File: config.mk
export PLATFORM = ihp-sg13g2
export DESIGN_NAME = video_timing_gen
export DESIGN_NICKNAME = d
export VERILOG_FILES = /design/src/rtl/video_timing_pkg.sv /design/src/rtl/vt_axis_counter.sv /design/src/rtl/video_timing_gen.sv
export SDC_FILE = /design/constraint.sdc
export NUM_CORES = 1
export LEC_CHECK = 0
export BUFFER_PORTS_ARGS = -buffer_cell sg13g2_buf_2
export CORE_MARGIN = 18
export CORE_UTILIZATION = 50
export DETAILED_ROUTE_END_ITERATION = 12
export GPL_ROUTABILITY_DRIVEN = 1
export PLACE_DENSITY = 0.76
export SLEW_MARGIN = 20
export SYNTH_ARGS = -nofsm -noshare
export SYNTH_HDL_FRONTEND = slang
export SYNTH_HIERARCHICAL = 1
export SYNTH_SLANG_ARGS = --single-unit
File: constraint.sdc
create_clock -name pclk -period 3.85 [get_ports pclk]
set_input_delay 0.1925 -clock pclk [delete_from_list [all_inputs] [get_ports pclk]]
set_output_delay 0.1925 -clock pclk [all_outputs]
set_load 0.05 [all_outputs]
File: src/rtl/video_timing_pkg.sv
// video_timing_pkg: shared counter width, axis totals and idle levels for the video timing generator
package video_timing_pkg;
    localparam int CW = 16;
    localparam logic BLANK_IDLE = 1'b1;

    function automatic int axis_total(int active, int fp, int sync, int bp);
        return active + fp + sync + bp;
    endfunction

    function automatic logic sync_idle(int pol);
        return pol == 0;
    endfunction
endpackage

File: src/rtl/vt_axis_counter.sv
// vt_axis_counter: one timing axis (line or frame) with blank/sync decode of the current position
module vt_axis_counter
    import video_timing_pkg::*;
#(
    parameter int ACTIVE = 160,
    parameter int FP     = 8,
    parameter int SYNC   = 16,
    parameter int BP     = 16,
    parameter int POL    = 1
) (
    input  logic          clk,
    input  logic          rst,
    input  logic          inc,
    input  logic          clr,
    output logic [CW-1:0] count,
    output logic          blank,
    output logic          sync,
    output logic          wrap
);
    localparam logic [CW-1:0] ACT_END    = CW'(ACTIVE);
    localparam logic [CW-1:0] SYNC_START = CW'(ACTIVE + FP);
    localparam logic [CW-1:0] SYNC_END   = CW'(ACTIVE + FP + SYNC);
    localparam logic [CW-1:0] LAST       = CW'(axis_total(ACTIVE, FP, SYNC, BP) - 1);
    localparam logic          IDLE       = sync_idle(POL);

    assign blank = count >= ACT_END;
    assign sync  = (count >= SYNC_START && count < SYNC_END) ? !IDLE : IDLE;
    assign wrap  = count == LAST;

    always_ff @(posedge clk)
        if (rst || clr) count <= '0;
        else if (inc) count <= wrap ? '0 : count + CW'(1);
endmodule

File: src/rtl/video_timing_gen.sv
// video_timing_gen: registered active/blank/sync timing bundle, advancing only on gen_ce
module video_timing_gen
    import video_timing_pkg::*;
#(
    parameter int H_ACTIVE = 160,
    parameter int H_FP     = 8,
    parameter int H_SYNC   = 16,
    parameter int H_BP     = 16,
    parameter int V_ACTIVE = 120,
    parameter int V_FP     = 2,
    parameter int V_SYNC   = 2,
    parameter int V_BP     = 6,
    parameter int HS_POL   = 1,
    parameter int VS_POL   = 1
) (
    input  logic          pclk,
    input  logic          rst,
    input  logic          gen_ce,
    input  logic          en,
    output logic          av_out,
    output logic          hb_out,
    output logic          hs_out,
    output logic          vb_out,
    output logic          vs_out,
    output logic [CW-1:0] h_count,
    output logic [CW-1:0] v_count,
    output logic          sof
);
    logic          adv, h_blank, h_sync, h_wrap, v_blank, v_sync, v_wrap;
    logic [CW-1:0] hc, vc;

    assign adv = en && gen_ce;

    vt_axis_counter #(.ACTIVE(H_ACTIVE), .FP(H_FP), .SYNC(H_SYNC), .BP(H_BP), .POL(HS_POL)) u_h (
        .clk(pclk), .rst(rst), .inc(adv), .clr(!en),
        .count(hc), .blank(h_blank), .sync(h_sync), .wrap(h_wrap)
    );

    vt_axis_counter #(.ACTIVE(V_ACTIVE), .FP(V_FP), .SYNC(V_SYNC), .BP(V_BP), .POL(VS_POL)) u_v (
        .clk(pclk), .rst(rst), .inc(adv && h_wrap), .clr(!en),
        .count(vc), .blank(v_blank), .sync(v_sync), .wrap(v_wrap)
    );

    // Disabled generator parks on the idle bundle; its counters are cleared so restart begins at (0,0)
    always_ff @(posedge pclk)
        if (rst || !en) begin
            av_out  <= 1'b0;
            hb_out  <= BLANK_IDLE;
            vb_out  <= BLANK_IDLE;
            hs_out  <= sync_idle(HS_POL);
            vs_out  <= sync_idle(VS_POL);
            h_count <= '0;
            v_count <= '0;
            sof     <= 1'b0;
        end else if (gen_ce) begin
            av_out  <= !h_blank && !v_blank;
            hb_out  <= h_blank;
            vb_out  <= v_blank;
            hs_out  <= h_sync;
            vs_out  <= v_sync;
            h_count <= hc;
            v_count <= vc;
            sof     <= hc == '0 && vc == '0;
        end else begin
            sof     <= 1'b0;
        end
endmodule

Word-level counts from Yosys, hierarchy flattened
Index checks and enable logic that the tools add are counted.
{"block": "op_classes", "add_sub_neg": 2, "multipliers": 0, "n_div": 0, "magnitude_cmp": 6, "eq_ne": 2, "shift": 0, "muxes": 4, "bitwise": 1, "reduce_logical": 13}
{"operator": "adder 16 x 1 -> 16 bit, second input constant", "n": 2}
{"operator": "== test 16 x 8 -> 1 bit, second input constant", "n": 2}
{"operator": "greater-or-equal comparator 16 x 7 -> 1 bit, second input constant", "n": 2}
{"operator": "greater-or-equal comparator 16 x 8 -> 1 bit, second input constant", "n": 2}
{"operator": "zero test 16 bit", "n": 2}
{"operator": "2-to-1 mux 16 bit", "n": 2}
{"operator": "< comparator 16 x 7 -> 1 bit, second input constant", "n": 1}
{"operator": "< comparator 16 x 8 -> 1 bit, second input constant", "n": 1}
{"operator": "logical AND 1 bit", "n": 6}
{"operator": "zero test 1 bit", "n": 3}
{"operator": "2-to-1 mux 1 bit", "n": 2}
{"operator": "OR reduction 2 bit", "n": 1}
{"operator": "logical OR 1 bit", "n": 1}
{"operator": "inverter 1 bit", "n": 1}
{"block": "word_totals", "reg_bits": 70, "latchBits": 0, "ram_bits": 0, "romBits": 0, "input_bits": 4, "out_inout_bits": 38, "word_cells": 38, "n_memories": 0}

Logic depth before layout (Yosys ltp)
Gate-level depths: netlist of the first run.
{"block": "logic_depth", "ltp_word": 3, "depth_mapped": 9, "mapped_depth_nobuf": 8}

Modules after synthesis
Netlist of the first run, hierarchy kept.
{"mod": "video_timing_gen", "instances": 1, "cells_each": 179, "area_per_inst_um2": 3113.5, "seq_area_each_um2": 1861.6}
{"mod": "vt_axis_counter (u_h)", "instances": 1, "cells_each": 95, "area_per_inst_um2": 1580.3, "seq_area_each_um2": 783.8}
{"mod": "vt_axis_counter (u_v)", "instances": 1, "cells_each": 91, "area_per_inst_um2": 1531.4, "seq_area_each_um2": 783.8}

Worst setup path before layout of the first run
No wires, ideal clock.
{"block": "synth_timing", "path_type": "register to register", "from": "register u_h.count[8]", "to": "register u_v.count[13]", "arrival_time_ps": 1291, "path_slack_ps": 2435, "stages_incl_launch_ff": 10, "period_less_slack_ps": 1415, "path_cell_list": "dfrbpq_1 > nor4_1 > nand2_1 > nor2_1 > and2_1 > nand4_1 > buf_2 > nor4_1 > xnor2_1 > nor2_1"}
{"block": "synth_via", "elab_chain_len": 2}
{"element": "from (decl)", "line": "vt_axis_counter.sv:15", "rtl": "output logic [CW-1:0] count,"}
{"element": "from (signal assigned)", "line": "vt_axis_counter.sv:32", "rtl": "else if (inc) count <= wrap ? '0 : count + CW'(1);"}
{"element": "== test 16 x 8 -> 1 bit", "line": "vt_axis_counter.sv:28", "rtl": "assign wrap = count == LAST;"}
{"element": "net h_wrap", "line": "video_timing_gen.sv:29", "rtl": "logic adv, h_blank, h_sync, h_wrap, v_blank, v_sync, v_wrap;"}
{"element": "logical AND 1 bit", "line": "video_timing_gen.sv:40", "rtl": ".clk(pclk), .rst(rst), .inc(adv && h_wrap), .clr(!en),"}
{"element": "to (signal assigned)", "line": "vt_axis_counter.sv:32"}
{"element": "to (decl)", "line": "vt_axis_counter.sv:15"}
The timed path passes the listed nets, and every way through them passes these cells.
A chain may end at the register's enable or synchronous reset.

Worst setup path after layout of the first run
{"block": "layout_timing", "from": "register u_h.count[10]", "to": "register u_v.count[13]"}
Same word-level chain as after synthesis.

==> flow_metrics.py, run 1 <==
metrics = {
    "outcome": {
        "status": "finished with violations",
        "failed_checks": "max-fanout violations",
    },
    "cts": {
        "cts_htree_levels": 4,
        "cts_setup_buffers": 0,
        "holdBufCountCts": 0,
        "clkSlewWorstSetupHoldPaths_ns": 0.04,
        "clk_path_buf_depth": 2,
        "cts_buffers": 17,
        "cts_tree": "done",
        "cts_sinks": 70,
        "cts_resized": 0,
        "cts_root_buffer": "buf_4",
        "clk_latency_ns": 0.34,
    },
    "layout": {
        "num_antenna_cells": 0,
        "area_growth_pct": 21.1,
        "layout.area.seq_um2": 3430,
        "stdcell_count": 505,
        "multi_input_area_um2": 2550,
        "layout-drive-gt1-share_pct": 11.9,
        "finalNetCount": 501,
        "nFillCells": 636,
    },
    "grt": {
        "grt_max_degree": 17,
        "grt_use_metal4_pct": 0.0854,
        "globalRoute.totalOverflow": 0,
        "grtUsageTotal_pct": 7.03,
        "top_usage_layer": "Metal2",
        "use_metal2_pct": 17.1,
        "grtUsagemetal3_pct": 11.6,
        "antenna_found_initial": 0,
        "grt_first_pass_wirelength_um": 17300,
        "grt_pass1_vias": 2899,
    },
    "worst_setup_path": {
        "critPathSlowestCell": "nor4_1",
        "path_class": "register to register",
        "crit_start": "u_h/count[10]",
        "cp_cell_sequence": "nor4_1, nand2_1, nor2_1, and2_1, nand4_1, buf_1, nor4_1, xnor2_1, nor2_1",
        "worst_r2r_endpoint": "u_v/count[13]",
        "endpoint_kind": "register",
        "rr_startpoint": "u_h/count[10]",
        "path_max_fanout": 8,
        "crit_family": "simple AND/OR/NAND/NOR gates",
        "reg2reg_depth": 9,
        "cpPeakStageDelay_ns": 0.31,
        "cp_data_arrival_time_ns": 2.00,
        "r2r_setup_slack_ns": 2.07,
        "worstPathRequired_ns": 4.07,
        "start_kind": "register",
        "crit_buf_inv": 1,
    },
    "route": {
        "wl_um": 10400,
        "wl_per_cell_um": 20.6,
        "routed_via_density": 5.48,
        "antenna_left": 0,
        "vias": 2766,
        "post-route-drc-count": 0,
        "first_pass_iters": 4,
        "first_iter_violations": 184,
    },
    "yosys": {
        "synth_area_um2": 6220,
        "avgSynthCellArea_um2": 17.1,
        "yosysWarnings": 5,
        "synth_cells": 364,
    },
    "timing": {
        "finalCritPeriodShare_pct": 46.2,
        "min_period_ns": 1.78,
        "tns_ns": 0,
        "rsz0062_at_grt": "no",
        "fmax_ghz": 0.563,
        "slew_headroom_pct": 88.0,
        "drv_fanout": 1,
        "skew_ns": 0.00786,
        "drv_slew": 0,
        "worst_pin_slew_ns": 0.300,
        "setup_viol": 0,
        "hold_violations": 0,
    },
    "min_path": {
        "holdPathEnd": "u_v/count[0]",
        "whs_path_depth": 3,
        "hp-class": "primary input to register",
        "min_from": "rst",
    },
    "place": {
        "place_inst": 478,
        "io_buffers": 41,
        "gp_congestion": 0.483,
        "dp_hpwl_um": 7810,
    },
    "pwr": {
        "leakagePower_nw": 322,
        "ir_drop_uv": 4590,
        "power_density_nw_per_um2": 206,
    },
    "die": {
        "nWellTaps": 0,
        "die-area_um2": 21800,
        "row_count": 29,
        "die_x_um": 148,
        "start_util_pct": 51.2,
        "coreArea_um2": 12200,
        "die_h_um": 148,
        "io_pins": 42,
    },
    "flow_run": {
        "drv_cap": 0,
    },
}
-- metrics by stage --
stage	cell area (µm²)	setup slack (ns)	util, %	hold WS [ns]	power (mW)
final	7530	2.07	61.9	0.0906	1.55
after global routing	7530	1.90	61.9	0.0840	1.60
after CTS	7530	2.12	61.9	0.101	1.56
after detailed placement	7080	2.13	58.3	0.295	1.04
after global placement	7080	2.23	58.3	0.292	1.03
after floorplan	6700	2.44	-	0.307	1.03
-- final cells by class --
class                      instances  share of cell area (%)
sequential                        70                    45.6
tie                               70                    6.75
timing repair buffer              66                    7.35
clock buffer                      17                    5.21
multi-input combinational        264                    33.8
clock inverter                    10                   0.723
inverter                           8                   0.578
-- how the worst max path moves through the flow --
stage | end | slack (ns) | depth (start not counted)
floorplan | u_v/count[13] | 2.44 | 9
global placement | u_v/count[13] | 2.23 | 9
detailed placement | u_v/count[12] | 2.13 | 9
CTS | u_v/count[12] | 2.12 | 9
global route | u_v/count[14] | 1.90 | 9
finish | u_v/count[13] | 2.07 | 9
-- placed cells by master, fill, tap and decap left out, types with 18 or more instances in the layout --
master / n
nor4_1: 21
dfrbpq_1: 70
a21oi_1: 36
nand2b_1: 38
nor2_1: 38
buf_1: 25
tiehi: 70
buf_2: 41
nand2_1: 46
inv_1: 18
xnor2_1: 23
-- worst register-to-register path: stages (launching register included) --
cell and delay (ns):
dfrbpq_1 0.23, nor4_1 0.31, nand2_1 0.14, nor2_1 0.09, and2_1 0.16, nand4_1 0.16
buf_1 0.18, nor4_1 0.21, xnor2_1 0.13, nor2_1 0.05
-- sequential cells by signal, summed over array words and instances (netlist names) --
name       count
h_count       16
u_h/count     16
u_v/count     16
v_count       16
av_out         1
hb_out         1
hs_out         1
sof            1
vb_out         1
vs_out         1
-- per-layer routing --
metal / vias up / wire, µm
Metal1: 1494 / -
Metal5: - / 0
Metal4: 0 / 350
Metal2: 1203 / 5140
Metal3: 69 / 4910
-- power by group --
group / switching, mW / internal (mW) / total [mW]
combinational: 0.0273 / 0.0137 / 0.0411
clock: 0.205 / 0.321 / 0.527
sequential: 0.00116 / 0.984 / 0.985
Note: power is estimated with default switching activity, not from simulation.
==> run 2, diff against run 1 <==
Clock period 3.85 ns to 1.8 ns, I/O delays scaled along.
==> flow_metrics.py, run 2 (same netlist as run 1, synthesis figures left out) <==
metrics = {
    "grt": {
        "grt_max_degree": 17,
        "antenna_found_initial": 0,
        "use_metal2_pct": 18.0,
        "grtUsagemetal3_pct": 11.3,
        "globalRoute.totalOverflow": 0,
        "grtUsageTotal_pct": 7.18,
        "grt_first_pass_wirelength_um": 17800,
        "grt_use_metal4_pct": 0.149,
        "grt_pass1_vias": 2948,
        "top_usage_layer": "Metal2",
    },
    "layout": {
        "layout-drive-gt1-share_pct": 12.2,
        "area_growth_pct": 21.9,
        "final_util_pct": 62.4,
        "finalNetCount": 504,
        "nFillCells": 618,
        "final_cell_mix": "70 x dfrbpq_1, 70 x tiehi, 46 x nand2_1, 41 x buf_2",
        "num_antenna_cells": 0,
    },
    "cts": {
        "clk_path_buf_depth": 2,
        "cts_setup_buffers": 0,
        "clk_latency_ns": 0.33,
        "cts_root_buffer": "buf_4",
        "cts_tree": "done",
        "clkSlewWorstSetupHoldPaths_ns": 0.03,
        "cts_buffers": 17,
        "cts_sinks": 70,
        "cts_htree_levels": 4,
    },
    "die": {
        "die-area_um2": 21800,
        "nWellTaps": 0,
        "io_pins": 42,
        "start_util_pct": 51.2,
        "row_count": 29,
        "die_x_um": 148,
        "coreArea_um2": 12200,
        "die_h_um": 148,
    },
    "timing": {
        "setup_viol": 0,
        "worst_pin_slew_ns": 0.277,
        "slew_headroom_pct": 89.0,
        "finalCritPeriodShare_pct": 90.9,
        "hold_violations": 0,
        "tns_ns": 0,
        "fin_ws_ns": 0.164,
        "skew_ns": 0.00408,
        "drv_slew": 0,
        "rsz0062_at_grt": "no",
        "fmax_ghz": 0.611,
        "drv_fanout": 1,
        "min_period_ns": 1.64,
    },
    "outcome": {
        "failed_checks": "max-fanout violations",
        "status": "finished with violations",
    },
    "place": {
        "gp_congestion": 0.482,
        "dp_hpwl_um": 8040,
        "dp_slack_ns": 0.129,
        "io_buffers": 41,
    },
    "pwr": {
        "power_density_nw_per_um2": 437,
        "power_frac_seq_pct": 63.6,
        "switching_share_pct": 14.8,
        "ir_drop_uv": 6240,
        "pwr-share-clk_pct": 33.6,
        "leakagePower_nw": 322,
        "p_int_mw": 2.82,
        "p_comb_share_pct": 2.7,
        "switching_power_mw": 0.490,
    },
    "worst_setup_path": {
        "cp_data_arrival_time_ns": 1.85,
        "path_class": "register to register",
        "crit_start": "u_h/count[10]",
        "endpoint_kind": "register",
        "worstPathRequired_ns": 2.01,
        "path_max_fanout": 8,
        "rr_startpoint": "u_h/count[10]",
        "start_kind": "register",
    },
    "route": {
        "first_iter_violations": 217,
        "antenna_left": 0,
        "routed_via_density": 5.52,
        "post-route-drc-count": 0,
        "vias": 2804,
        "wl_um": 10700,
        "first_pass_iters": 4,
        "wl_per_cell_um": 21.0,
    },
    "min_path": {
        "hp-class": "primary input to register",
        "min_from": "en",
    },
    "flow_run": {
        "drv_cap": 0,
    },
}
## run 2: path summary, 6_finish.rpt
| path | to | slack, ns | depth (start not counted) |
|---|---|---|---|
| worst max-delay path | u_v/count[8] | 0.16 | 10 |
| worst min-delay path | u_v/count[0] | 0.03 | 4 |
| worst min register to register | v_count[12] | 0.30 | 2 |
| worst max register to register | u_v/count[8] | 0.16 | 10 |
## run 2: stage by stage
step	power (mW)	std cells	hold WS (ns)	area [µm²]
2_1_floorplan	2.20	431	0.244	6700
5_1_grt	3.42	508	0.0200	7580
4_1_cts	3.33	508	0.0219	7560
6_report	3.31	508	0.0273	7580
3_3_place_gp	2.21	480	0.293	7100
3_5_place_dp	2.21	480	0.298	7100
## run 2: repair_timing
item | 4_1_cts | 5_1_grt
hold buffers | 1 | 0
gates resized for setup | 0 | 2
setup endpoints to repair | 0 | 7
endpoints found under the hold margin | 1 | 0
## run 2: cell type report
type	count	area, µm²	share of cell area [%]
flip-flops and latches	70	3430	45.2
repair buffers	69	584	7.71
tie cells	70	508	6.70
inverters	8	43.5	0.574
clock inverters	10	54.4	0.718
clock buffers	17	392	5.17
multi-input cells	264	2570	33.9
## run 2: power by group through the flow
stage / clock network [mW] / logic [mW] / registers, mW
6_report: 1.11 / 0.0902 / 2.11
5_1_grt: 1.21 / 0.101 / 2.10
3_5_place_dp: 0 / 0.0861 / 2.13
3_3_place_gp: 0 / 0.0857 / 2.13
4_1_cts: 1.13 / 0.0881 / 2.11
2_1_floorplan: 0 / 0.0624 / 2.13
## run 2: metal layers
metal	up-vias	part of all wire [%]	wire, µm
Metal1	1494	-	-
Metal2	1237	51	5440
Metal3	70	45	4850
Metal4	3	3.3	352
Metal5	-	0.11	12
## run 2: worst max-delay path, stage by stage, from the launching register on
cell and delay [ns]:
dfrbpq_1 0.24, nor4_2 0.22, nand2_1 0.11, nor2_1 0.09
and2_1 0.17, nand4_1 0.11, buf_1 0.16, buf_1 0.11
nor3_1 0.12, xnor2_1 0.14, nor2_1 0.05
